File: src/rtl/msk_enc_pkg.sv
// Shared constants, state encoding and LFSR step function for the MSK share encoder.
// DEFAULTSHARES sets the default share count when the build does not provide it.
`ifndef DEFAULTSHARES
`define DEFAULTSHARES 2
`endif

package msk_enc_pkg;

  localparam int LFSR_W       = 64;
  localparam int WARMUP_STEPS = 64;

  // Galois taps for x^64 + x^63 + x^61 + x^60 + 1 (right-shifting form)
  localparam logic [LFSR_W-1:0] LFSR_TAPS = 64'hD800_0000_0000_0000;

  typedef enum logic [1:0] {
    IDLE   = 2'd0,
    WARMUP = 2'd1,
    RUN    = 2'd2
  } enc_state_e;

  function automatic logic [LFSR_W-1:0] lfsr_next(input logic [LFSR_W-1:0] s);
    logic [LFSR_W-1:0] n;
    n = {1'b0, s[LFSR_W-1:1]};
    if (s[0]) begin
      n = n ^ LFSR_TAPS;
    end else begin
      n = n;
    end
    return n;
  endfunction

endpackage

File: src/rtl/msk_lfsr64.sv
// 64-bit Galois LFSR with seed load (zero seed maps to 1) and step enable.
module msk_lfsr64
  import msk_enc_pkg::*;
(
  input  logic              clk,
  input  logic              rst_n,
  input  logic              load,
  input  logic [LFSR_W-1:0] seed,
  input  logic              step,
  output logic [LFSR_W-1:0] state
);

  logic [LFSR_W-1:0] state_q;
  logic [LFSR_W-1:0] state_d;

  // Load wins over step so a reseed always restarts from a known value.
  always_comb begin
    state_d = state_q;
    if (load) begin
      state_d = (seed == 64'h0) ? 64'h1 : seed;
    end else if (step) begin
      state_d = lfsr_next(state_q);
    end else begin
      state_d = state_q;
    end
  end

  always_ff @(posedge clk or negedge rst_n) begin
    if (!rst_n) begin
      state_q <= 64'h1;
    end else begin
      state_q <= state_d;
    end
  end

  assign state = state_q;

endmodule

File: src/rtl/msk_share_encoder.sv
// Masks W-bit plaintext into d bit-sliced Boolean shares using LFSR randomness.
// Optional MSK_ENC_SELFCHECK_EN adds a sticky err output (recombination / zero-LFSR check).
module msk_share_encoder
  import msk_enc_pkg::*;
#(
  parameter int d = `DEFAULTSHARES,
  parameter int W = 8
) (
  input  logic           clk,
  input  logic           rst_n,
  input  logic [63:0]    seed,
  input  logic           seed_valid,
  input  logic [W-1:0]   in_data,
  input  logic           in_valid,
  output logic           in_ready,
  output logic [W*d-1:0] out_data,
  output logic           out_valid,
  input  logic           out_ready,
  output logic           busy
`ifdef MSK_ENC_SELFCHECK_EN
  ,
  output logic           err
`endif
);

  localparam int CNT_W = $clog2(WARMUP_STEPS);
  localparam logic [CNT_W-1:0] CNT_LAST = CNT_W'(WARMUP_STEPS - 1);

  if (d < 2 || (d - 1) * W > LFSR_W) begin : g_param_chk
    $error("msk_share_encoder: need d>=2 and (d-1)*W<=64");
  end

  enc_state_e        state_q, state_d;
  logic [CNT_W-1:0]  cnt_q, cnt_d;
  logic              out_valid_q, out_valid_d;
  logic [W*d-1:0]    out_data_q, out_data_d;
  logic [W*d-1:0]    share_s;
  logic [LFSR_W-1:0] lfsr_s;
  logic              accept_s;
  logic              lfsr_step_s;

  assign in_ready    = (state_q == RUN) && (!out_valid_q || out_ready);
  assign accept_s    = in_valid && in_ready && !seed_valid;
  assign lfsr_step_s = (state_q == WARMUP) || accept_s;
  assign busy        = (state_q != RUN);
  assign out_valid   = out_valid_q;
  assign out_data    = out_data_q;

  msk_lfsr64 u_lfsr (
    .clk   (clk),
    .rst_n (rst_n),
    .load  (seed_valid),
    .seed  (seed),
    .step  (lfsr_step_s),
    .state (lfsr_s)
  );

  // Random share i of bit b is lfsr[(i-1)*W + b]; share 0 absorbs the plaintext.
  for (genvar b = 0; b < W; b++) begin : g_bit
    logic [d-2:0] r_s;
    for (genvar i = 1; i < d; i++) begin : g_sh
      assign r_s[i-1]          = lfsr_s[(i-1)*W + b];
      assign share_s[b*d + i]  = r_s[i-1];
    end
    assign share_s[b*d] = in_data[b] ^ (^r_s);
  end

  if ((d - 1) * W < LFSR_W) begin : g_unused
    logic unused_lfsr_s;
    assign unused_lfsr_s = ^lfsr_s[LFSR_W-1:(d-1)*W];
  end

  always_comb begin
    state_d = state_q;
    cnt_d   = cnt_q;
    case (state_q)
      IDLE: begin
        if (seed_valid) begin
          state_d = WARMUP;
          cnt_d   = '0;
        end else begin
          state_d = IDLE;
        end
      end
      WARMUP: begin
        if (seed_valid) begin
          cnt_d = '0;
        end else if (cnt_q == CNT_LAST) begin
          state_d = RUN;
          cnt_d   = '0;
        end else begin
          cnt_d = cnt_q + CNT_W'(1);
        end
      end
      RUN: begin
        if (seed_valid) begin
          state_d = WARMUP;
          cnt_d   = '0;
        end else begin
          state_d = RUN;
        end
      end
      default: begin
        state_d = IDLE;
        cnt_d   = '0;
      end
    endcase
  end

  // A pending beat drains independently of reseeding; data holds under backpressure.
  always_comb begin
    out_valid_d = out_valid_q;
    out_data_d  = out_data_q;
    if (accept_s) begin
      out_valid_d = 1'b1;
      out_data_d  = share_s;
    end else if (out_ready) begin
      out_valid_d = 1'b0;
    end else begin
      out_valid_d = out_valid_q;
    end
  end

  always_ff @(posedge clk or negedge rst_n) begin
    if (!rst_n) begin
      state_q     <= IDLE;
      cnt_q       <= '0;
      out_valid_q <= 1'b0;
      out_data_q  <= '0;
    end else begin
      state_q     <= state_d;
      cnt_q       <= cnt_d;
      out_valid_q <= out_valid_d;
      out_data_q  <= out_data_d;
    end
  end

`ifdef MSK_ENC_SELFCHECK_EN
  logic [W-1:0] pt_q, pt_d;
  logic [W-1:0] recomb_s;
  logic         err_q, err_d;

  for (genvar b = 0; b < W; b++) begin : g_rc
    assign recomb_s[b] = ^out_data_q[b*d +: d];
  end

  always_comb begin
    pt_d  = accept_s ? in_data : pt_q;
    err_d = err_q
          | (out_valid_q && (recomb_s != pt_q))
          | (lfsr_s == 64'h0);
  end

  always_ff @(posedge clk or negedge rst_n) begin
    if (!rst_n) begin
      pt_q  <= '0;
      err_q <= 1'b0;
    end else begin
      pt_q  <= pt_d;
      err_q <= err_d;
    end
  end

  assign err = err_q;
`endif

endmodule

File: config.mk
export PLATFORM = asap7
export DESIGN_NAME = msk_share_encoder
export DESIGN_NICKNAME = d
export VERILOG_FILES = /design/src/rtl/msk_enc_pkg.sv /design/src/rtl/msk_lfsr64.sv /design/src/rtl/msk_share_encoder.sv
export SDC_FILE = /design/constraint.sdc
export NUM_CORES = 1
export LEC_CHECK = 0
export CAP_MARGIN = 0
export CELL_PAD_IN_SITES_DETAIL_PLACEMENT = 1
export CELL_PAD_IN_SITES_GLOBAL_PLACEMENT = 1
export CORE_UTILIZATION = 39
export CORNER = WC
export DETAILED_ROUTE_END_ITERATION = 10
export DONT_BUFFER_PORTS = 1
export GPL_TIMING_DRIVEN = 0
export HOLD_SLACK_MARGIN = 3.0
export PLACE_DENSITY_LB_ADDON = 0.08
export SYNTH_ARGS = -nofsm -noshare
export SYNTH_HDL_FRONTEND = slang
export SYNTH_SLANG_ARGS = --single-unit
File: constraint.sdc
# times in ps, capacitances in fF
create_clock -name clk -period 612 [get_ports clk]
set_clock_uncertainty 5 [all_clocks]
set_input_delay 91.8 -clock clk [delete_from_list [all_inputs] [get_ports clk]]
set_output_delay 91.8 -clock clk [all_outputs]
set_load 1 [all_outputs]
==> impl_metrics.toml, run 1 <==
[placement]
io_buffer_count = 0
gp_congestion = 0.5493
hpwl_mm = 1.169
postPlaceCellArea_um2 = 77.06

[synth]
syn_area_um2 = 70.35
yosys_warnings = 1
synth_comb_area_leader = "compound AO/OA/AOI/OAI gates"
synthCells = 452
synth_seq_cells = 89
avgSynthCellArea_um2 = 0.1556
synth_compound_area_share_pct = 26.05
synth-xor-area-share_pct = 2.508
synth_fa_ha_area_share_pct = 0
ys_types = 26
seq_area_frac_synth_pct = 47.96
synth-simple-area-share_pct = 15.73

[pwr]
clkPwrFrac_pct = 31.2
switchingPower_mw = 0.07459
pwr_density_cell_mw_per_mm2 = 3105
swShare_pct = 30.47
power_mw = 0.2448
ir_drop_mv = 1.119
seqPwrFrac_pct = 50.4
p_int_mw = 0.1695
p_comb_share_pct = 18.4
p_leak_nw = 676.2

[global_route]
grt_pass1_vias = 4563
grt_pass1_wl_mm = 2.426
grt_max_degree = 90
grt_usage_pct = 7.982
grt_overflow_total = 0

[timing]
grt_setup_unrepaired = "false"
fin_crit_sh_pct = 79.18
tns_ps = 0
slew_violations = 0
tightest_slew_ps = 221.4
relSlewSlack_pct = 30.80
period_minus_slack_ps = 484.6
hold_violations = 0
setup_viol = 0
fmax_mhz = 2064

[worst_hold_path]
worstHoldStart = "out_ready"
min_delay_worst_endpoint = "out_valid"
worst_hold_path_type = "input port to flip-flop"
whs_path_depth = 2

[finish]
fin_area_um2 = 78.83
fill_cells = 1097
n_antenna_cell = 0
multiInputGateArea_um2 = 31.16
area_growth_pct = 12.06
layout_common_cells = "DFFASRHQNx1 (89), TIEHIx1 (89), NAND2x1 (74), OA211x2 (65), AOI21x1 (61)"
seq_area_um2 = 33.74
nets = 630
drive_above_1_share_pct = 27.52

[clock_tree]
cts_tree = "built"
root_buffer = "BUFx4"
numCtsBuffers = 9
clkTransAtPathRegs_ps = 39
clk_latency_ps = 94
clock_sinks = 89
htreeDepth = 3
clock_path_buffers = 2

[critical_path]
r2r_end = "u_lfsr.state[12]"
timing.rr.start = "state_q[1]"
cp.required_ps = 667
reg2reg_depth = 9
crit_path_start = "state_q[1]"
cp-start-kind = "flip-flop"
crit_buf_inv = 5
path_cells = "BUFx6f -> INVx3 -> OA211x2 -> BUFx6f -> AO221x1 -> BUFx6f -> BUFx12f -> OA211x2 -> AOI21x1"
ff2ff_setup_slack_ps = 127
critPathSlowestCell = "DFFASRHQNx1"
cp_slowest_stage_delay_ps = 93
worst_path_most_repeated_cell = "BUFx6f"
worstPathArrival_ps = 539
path_max_fanout = 10
critPathKind = "flip-flop to flip-flop"
end_kind = "flip-flop"
critical_path.top_delay_family = "compound AO/OA/AOI/OAI gates"

[drt]
ant_nets = 0
dr_total_vias = 4785
routed_wl_mm = 1.550
drt-initial-drc-count = 104
vias_per_cell = 7.317
wl_per_cell_um = 2.370
drc = 0
drt_pre_antenna_iters = 6

[die]
die_x_um = 15.43
die_h_um = 15.43
fp.dieArea_um2 = 238.1
core_um2 = 177.2
start_util_pct = 39.71
num_rows = 49
io_pins = 96

[job]
drv_cap = 0

[run_status]
status = "complete, no violations"
## synth_stat cells (all sizes together)
master,number,share of area [%]
INV,33,2.1
OA21,10,1.5
OR2,2,0.25
OR5,9,1.5
AOI211,1,0.25
TIEHI,1,0.062
OAI21,2,0.33
OR4,14,2.1
AO221,1,0.21
NAND2,74,9.2
OR3,2,0.25
AND2,12,1.5
NOR2,4,0.50
XNOR2,11,2.5
AND3,4,0.50
OA211,65,11
BUF,35,5.6
AOI21,61,10
AO21,19,2.4
DFFASRHQN,89,48
AO22,3,0.56
## final cells by class
class | count | share of cell area, %
tap | 98 | 3.625
tie | 89 | 4.938
multi-input combinational | 294 | 39.52
sequential | 89 | 42.80
clock inverter | 2 | 0.2034
timing repair buffer | 2 | 0.3144
inverter | 33 | 1.868
clock buffer | 12 | 1.738
buffer | 35 | 4.994
## timing repair
action	in CTS	in global routing
endpoints found under the hold margin	89	13
hold buffers	1	1
setup buffers	0	0
## stage by stage
stage | utilization [%] | worst slack (ps) | instances | hold slack [ps]
final | 44.49 | 127.4 | 654 | 12.81
after global routing | 44.49 | 115.4 | 654 | 3.911
after CTS | 44.45 | 127.6 | 653 | 8.077
after detailed placement | 43.49 | 139.9 | 638 | 57.96
after global placement | 43.49 | 137.0 | 638 | 59.69
after floorplan | - | 166.2 | 540 | 43.96
## worst max path at each step
stage | endpoint | slack, ps | cells past startpoint
final | u_lfsr.state[12] | 127 | 9
after CTS | u_lfsr.state[12] | 128 | 9
after detailed placement | u_lfsr.state[12] | 140 | 9
after floorplan | u_lfsr.state[1] | 166 | 9
after global placement | u_lfsr.state[21] | 137 | 9
after global routing | u_lfsr.state[12] | 115 | 9
## kinds of logic (layout without fill, tap and decap cells)
kind of cell	after synthesis	count (layout)
buf+inv	68	84
flops	89	89
xor+xnor	11	11
simple gates	121	121
compound gates	162	162
other cells	1	89
## state kept, by name (all words and copies together), names as in the netlist
name / flops
cnt_q: 6
out_data: 16
out_valid: 1
state_q: 2
u_lfsr.state: 64
## power groups by stage
stage               clock, mW  sequential [mW]  combinational, mW
detailed placement          0            0.126             0.0421
CTS                    0.0783            0.123             0.0451
floorplan                   0            0.125             0.0387
finish                 0.0764            0.123             0.0450
global route           0.0818            0.124             0.0479
global placement            0            0.126             0.0416
## routing by layer
metal	track usage, %	wire length [um]	up-vias
M2	18.63	631	2756
M1	-	-	1695
M4	2.527	129	72
M7	0	0	-
M3	14.17	676	260
M5	4.236	112	2
M6	0	0	0
Note: power is estimated with default switching activity, not from simulation.
==> run 2, diff against run 1 <==
--- a/config.mk
+++ b/config.mk
@@ -5,6 +5,7 @@
 export SDC_FILE = /design/constraint.sdc
 export NUM_CORES = 1
 export LEC_CHECK = 0
+export ABC_AREA = 1
 export CAP_MARGIN = 0
 export CELL_PAD_IN_SITES_DETAIL_PLACEMENT = 1
 export CELL_PAD_IN_SITES_GLOBAL_PLACEMENT = 1
==> constraint.sdc (replaced) <==
# times in ps, capacitances in fF
create_clock -name clk -period 415 [get_ports clk]
set_clock_uncertainty 5 [all_clocks]
set_input_delay 62.25 -clock clk [delete_from_list [all_inputs] [get_ports clk]]
set_output_delay 62.25 -clock clk [all_outputs]
set_load 1 [all_outputs]
==> impl_metrics.toml, run 2 <==
[run_status]
status = "complete, but fails checks"
violations = "negative setup slack"

[pwr]
ir_drop_mv = 2.200
pwr_density_cell_mw_per_mm2 = 8785
power_mw = 0.8311
p_leak_nw = 878.2

[worst_hold_path]
whs_path_depth = 4
worst_hold_path_type = "input port to flip-flop"

[clock_tree]
clk_latency_ps = 99
clock_path_buffers = 2
numCtsBuffers = 9
root_buffer = "BUFx4"
htreeDepth = 3
clkTransAtPathRegs_ps = 45
clock_sinks = 89
cts_tree = "built"

[synth]
ys_top_cells_by_area = "DFFASRHQNx1 (44%), NOR2x1 (15%), AO21x1 (10%)"
yosysMostFrequentCell = "NOR2x1"
synth_top_cell_area_share_pct = 44.20
syn_area_um2 = 76.33
ys_types = 28
yosys_warnings = 1
synthCells = 562
avgSynthCellArea_um2 = 0.1358
seq_area_frac_synth_pct = 44.20
synth_top_cells_by_count = "NOR2x1 (128), DFFASRHQNx1 (89), AO21x1 (87)"
synth_seq_cells = 89
async_flop_share_pct = 100.0
synthFlopType = "DFFASRHQNx1"
yosysTopAreaCell = "DFFASRHQNx1"

[timing]
relSlewSlack_pct = 31.52
tightest_slew_ps = 219.1
tns_ps = -1.675
fin_ws_ps = -0.9300
period_minus_slack_ps = 415.9
slew_violations = 0
fin_crit_sh_pct = 100.2
fmax_mhz = 2404
setup_viol = 2
hold_violations = 0
grt_setup_unrepaired = "true"

[job]
drv_cap = 0

[drt]
wl_m3_um = 943
wl_m4_um = 150
vias_per_cell = 6.502
ant_nets = 0
routed_wl_mm = 1.903
drt-initial-drc-count = 110
dr_total_vias = 5793
wl_per_cell_um = 2.136
wl_m2_um = 727
drc = 0
drt_pre_antenna_iters = 4

[finish]
nets = 861
n_antenna_cell = 0
largest_reg_flops = 64
area_growth_pct = 23.95
fin_area_um2 = 94.61
drive_above_1_share_pct = 25.48
layout_commonest_cell = "BUFx2"
post_layout_nonfiller_instances = 891
fill_cells = 1352
layout_common_cells = "BUFx2 (152), NOR2x1 (127), DFFASRHQNx1 (89), TIEHIx1 (89), AO21x1 (87)"

[global_route]
grt_usage_pct = 8.946
grt_max_degree = 88
grt_pass1_vias = 5760
grt_overflow_total = 0
grt_pass1_wl_mm = 2.946

[die]
num_rows = 51
fp.dieArea_um2 = 255.6
io_pins = 96
core_um2 = 191.8
die_x_um = 15.99
die_h_um = 15.99
start_util_pct = 39.79

[critical_path]
cp-start-kind = "flip-flop"
worstPathArrival_ps = 481
critPathKind = "flip-flop to flip-flop"
end_kind = "flip-flop"
reg2reg_depth = 8
path_max_fanout = 10
cp.required_ps = 481

[placement]
dpl.cell_count = 752
postPlaceCellArea_um2 = 83.15
hpwl_mm = 1.275
gp_congestion = 0.5535
io_buffer_count = 0
==> run 2: area by class of cell <==
class	instances	area, um^2	area share, %
Inverter	36	1.604	1.695
Tie cell	89	3.893	4.115
Clock inverter	7	0.8602	0.9092
Sequential cell	89	33.74	35.66
Multi-Input combinational cell	395	37.88	40.04
Buffer	41	3.660	3.868
Tap cell	102	2.974	3.144
Clock buffer	9	0.9185	0.9709
Timing Repair Buffer	123	9.083	9.601
==> run 2: per-layer routing <==
metal	share of wire, %	GRT usage, %	up-vias
M2	38	19.81	3214
M1	-	-	2204
M6	0	0	0
M3	50	18.07	304
M5	4.3	3.390	0
M7	0	0	-
M4	7.9	2.495	71
==> run 2: kinds of logic after synthesis <==
| group | share of synthesized area (%) |
|---|---|
| flops | 44.20 |
| buf+inv | 6.266 |
| simple gates | 26.02 |
| other cells | 0.05731 |
| compound gates | 21.57 |
| xor+xnor | 1.891 |
==> run 2: timing repair <==
| action | CTS | global route |
|---|---|---|
| hold endpoints to repair | 159 | 26 |
| gates cloned | 1 | 0 |
| hold buffers | 94 | 23 |
| setup buffers | 5 | 0 |
| pin swaps | 1 | 8 |
| endpoints found under the setup margin | 80 | 79 |
==> run 2: per-stage QoR <==
stage	utilization, %	setup WS, ps	hold slack (ps)
final	49.32	-0.9300	5.340
after detailed placement	43.34	-34.43	31.53
after global routing	49.32	-17.77	3.023
after floorplan	-	17.92	14.41
after CTS	48.24	-6.972	3.059
after global placement	43.34	-29.70	31.64
==> run 2: power by group <==
part	internal (mW)	leakage, nW	switching (mW)	total [mW]
clock	0.0386	25.6	0.0782	0.117
sequential	0.338	219	0.0611	0.399
combinational	0.157	633	0.157	0.315
total	0.534	878	0.297	0.831
==> run 2: worst max-delay path: stages (launching register included) <==
cell and delay (ps):
DFFASRHQNx1 102, BUFx3 39, NAND2x2 19, AOI21x1 36, AND2x4 50, NOR2x2 33, BUFx6f 44, BUFx12f 33
OAI21x1 21
==> run 2: path summary, 6_finish.rpt <==
check | slack, ps | to | from
worst max register to register | -0.9 | u_lfsr.state[20] | state_q[0]
max in group asynchronous | 271 | u_lfsr.state[0] | rst_n
min in group asynchronous | 14 | u_lfsr.state[4] | rst_n
worst min-delay path | 5 | u_lfsr.state[37] | seed[37]
worst max-delay path | -0.9 | u_lfsr.state[20] | state_q[0]
worst min register to register | 90 | u_lfsr.state[15] | u_lfsr.state[16]
==> run 3, diff against run 2 <==
--- a/config.mk
+++ b/config.mk
@@ -9,7 +9,7 @@
 export CAP_MARGIN = 0
 export CELL_PAD_IN_SITES_DETAIL_PLACEMENT = 1
 export CELL_PAD_IN_SITES_GLOBAL_PLACEMENT = 1
-export CORE_UTILIZATION = 39
+export CORE_UTILIZATION = 46
 export CORNER = WC
 export DETAILED_ROUTE_END_ITERATION = 10
 export DONT_BUFFER_PORTS = 1
==> impl_metrics.toml, run 3 (synthesis results as in run 2) <==
[run_status]
status = "complete, but fails checks"
violations = "negative setup slack"

[worst_hold_path]
worst_hold_path_type = "input port to flip-flop"

[die]
core_um2 = 163.1
num_rows = 47
die_x_um = 14.88
fp.dieArea_um2 = 221.4
die_h_um = 14.88
start_util_pct = 46.80
io_pins = 96

[critical_path]
critPathKind = "flip-flop to flip-flop"
cp.required_ps = 476
path_max_fanout = 10
critPathSlowestCell = "DFFASRHQNx1"
critical_path.top_delay_family = "flip-flops"
end_kind = "flip-flop"
cp-start-kind = "flip-flop"
path_cells = "INVx2 -> NAND2x2 -> AOI21x1 -> AND2x4 -> NOR2x2 -> BUFx6f -> BUFx12f -> OAI21x1"
worstPathArrival_ps = 477
crit_buf_inv = 3
cp_slowest_stage_delay_ps = 115

[placement]
gp_congestion = 0.5562
dp_slack_ps = -28.69
io_buffer_count = 0
postPlaceCellArea_um2 = 82.92
hpwl_mm = 1.236

[timing]
fin_crit_sh_pct = 100.3
hold_slack_ps = 7.756
tns_ps = -3.054
relSlewSlack_pct = 30.17
grt_setup_unrepaired = "true"
slew_violations = 0
setup_viol = 6
tightest_slew_ps = 223.4
hold_violations = 0
fmax_mhz = 2403
period_minus_slack_ps = 416.1
fin_ws_ps = -1.069

[drt]
drc = 0
dr_total_vias = 5637
drt-initial-drc-count = 141
vias_per_cell = 6.624
ant_nets = 0
drt_pre_antenna_iters = 4
wl_per_cell_um = 2.072
routed_wl_mm = 1.763

[job]
drv_cap = 0

[clock_tree]
root_buffer = "BUFx4"
clock_path_buffers = 2
clkTransAtPathRegs_ps = 43
htreeDepth = 3
clock_sinks = 89
numCtsBuffers = 9
cts_tree = "built"
clk_latency_ps = 95

[finish]
layout_common_cells = "NOR2x1 (127), BUFx2 (120), DFFASRHQNx1 (89), TIEHIx1 (89), AO21x1 (87)"
largest_reg_flops = 64
drive_above_1_share_pct = 22.19
nets = 829
area_growth_pct = 20.31
n_antenna_cell = 0
fin_area_um2 = 91.82
layout_commonest_cell = "NOR2x1"

[pwr]
ir_drop_mv = 2.432
power_mw = 0.8291
pwr_density_cell_mw_per_mm2 = 9029
p_leak_nw = 838.8

[global_route]
grt_pass1_vias = 5713
grt_max_degree = 90
grt_overflow_total = 0
grt_usage_pct = 9.801
grt_pass1_wl_mm = 2.802
run 3: cell count changes in the layout (fill, tap and decap cells not counted):
cell	change
CKINVDCx5p33	-1
BUFx2	-32
BUFx6f	-2
INVx5	+1
BUFx3	+2
NAND2x2	-1
INVx4	-2
NAND2x1	+1
BUFx8	+2
run 3: what timing repair did:
action | 4_1_cts | 5_1_grt
gates cloned | 1 | 0
setup buffers | 3 | 1
endpoints found under the setup margin | 68 | 74
hold buffers | 76 | 10
pin swaps | 4 | 0
endpoints found under the hold margin | 159 | 16
run 3: final timing paths:
check | from | endpoint | slack (ps) | depth (start not counted)
worst max-delay path | state_q[1] | u_lfsr.state[33] | -1 | 8
worst min-delay path | seed[27] | u_lfsr.state[27] | 8 | 4
worst max register to register | state_q[1] | u_lfsr.state[33] | -1 | 8
worst min register to register | u_lfsr.state[30] | u_lfsr.state[29] | 94 | 2
max in group asynchronous | rst_n | u_lfsr.state[0] | 264 | 3
min in group asynchronous | rst_n | out_data[13] | 13 | 3
run 3: where the power goes:
group	switching (mW)	internal, mW	total (mW)
Sequential	0.0618	0.338	0.400
Combinational	0.155	0.153	0.309
Clock	0.0711	0.0489	0.120
Total	0.288	0.540	0.829
run 3: layout make-up:
type	instances	area, um^2
multi-input cells	395	37.82
clock inverters	5	0.4666
tie cells	89	3.893
repair buffers	91	6.751
clock buffers	11	1.268
well taps	94	2.741
flip-flops and latches	89	33.74
fillers	1253	71.27
inverters	36	1.604
plain buffers	41	3.543
run 3: through the flow:
| step | utilization, % | std cells |
|---|---|---|
| 3_3_place_gp | 50.84 | 744 |
| 2_1_floorplan | - | 650 |
| 4_1_cts | 55.80 | 840 |
| 3_5_place_dp | 50.84 | 744 |
| 6_report | 56.30 | 851 |
| 5_1_grt | 56.30 | 851 |
run 3: layer usage:
| metal | wire length, um | vias to the layer above | part of all wire (%) | global-route usage [%] |
|---|---|---|---|---|
| M7 | 0 | - | 0 | 0 |
| M5 | 89 | 0 | 5.0 | 3.944 |
| M6 | 0 | 0 | 0 | 0 |
| M3 | 873 | 283 | 50 | 19.66 |
| M2 | 651 | 3148 | 37 | 21.54 |
| M4 | 149 | 66 | 8.5 | 2.909 |
| M1 | - | 2140 | - | - |
run 3: tightest hold or removal path, delay by kind of cell:
kind | cells | cell delay, ps
simple gates | 1 | 15
compound gates | 2 | 36
buf+inv | 1 | 24
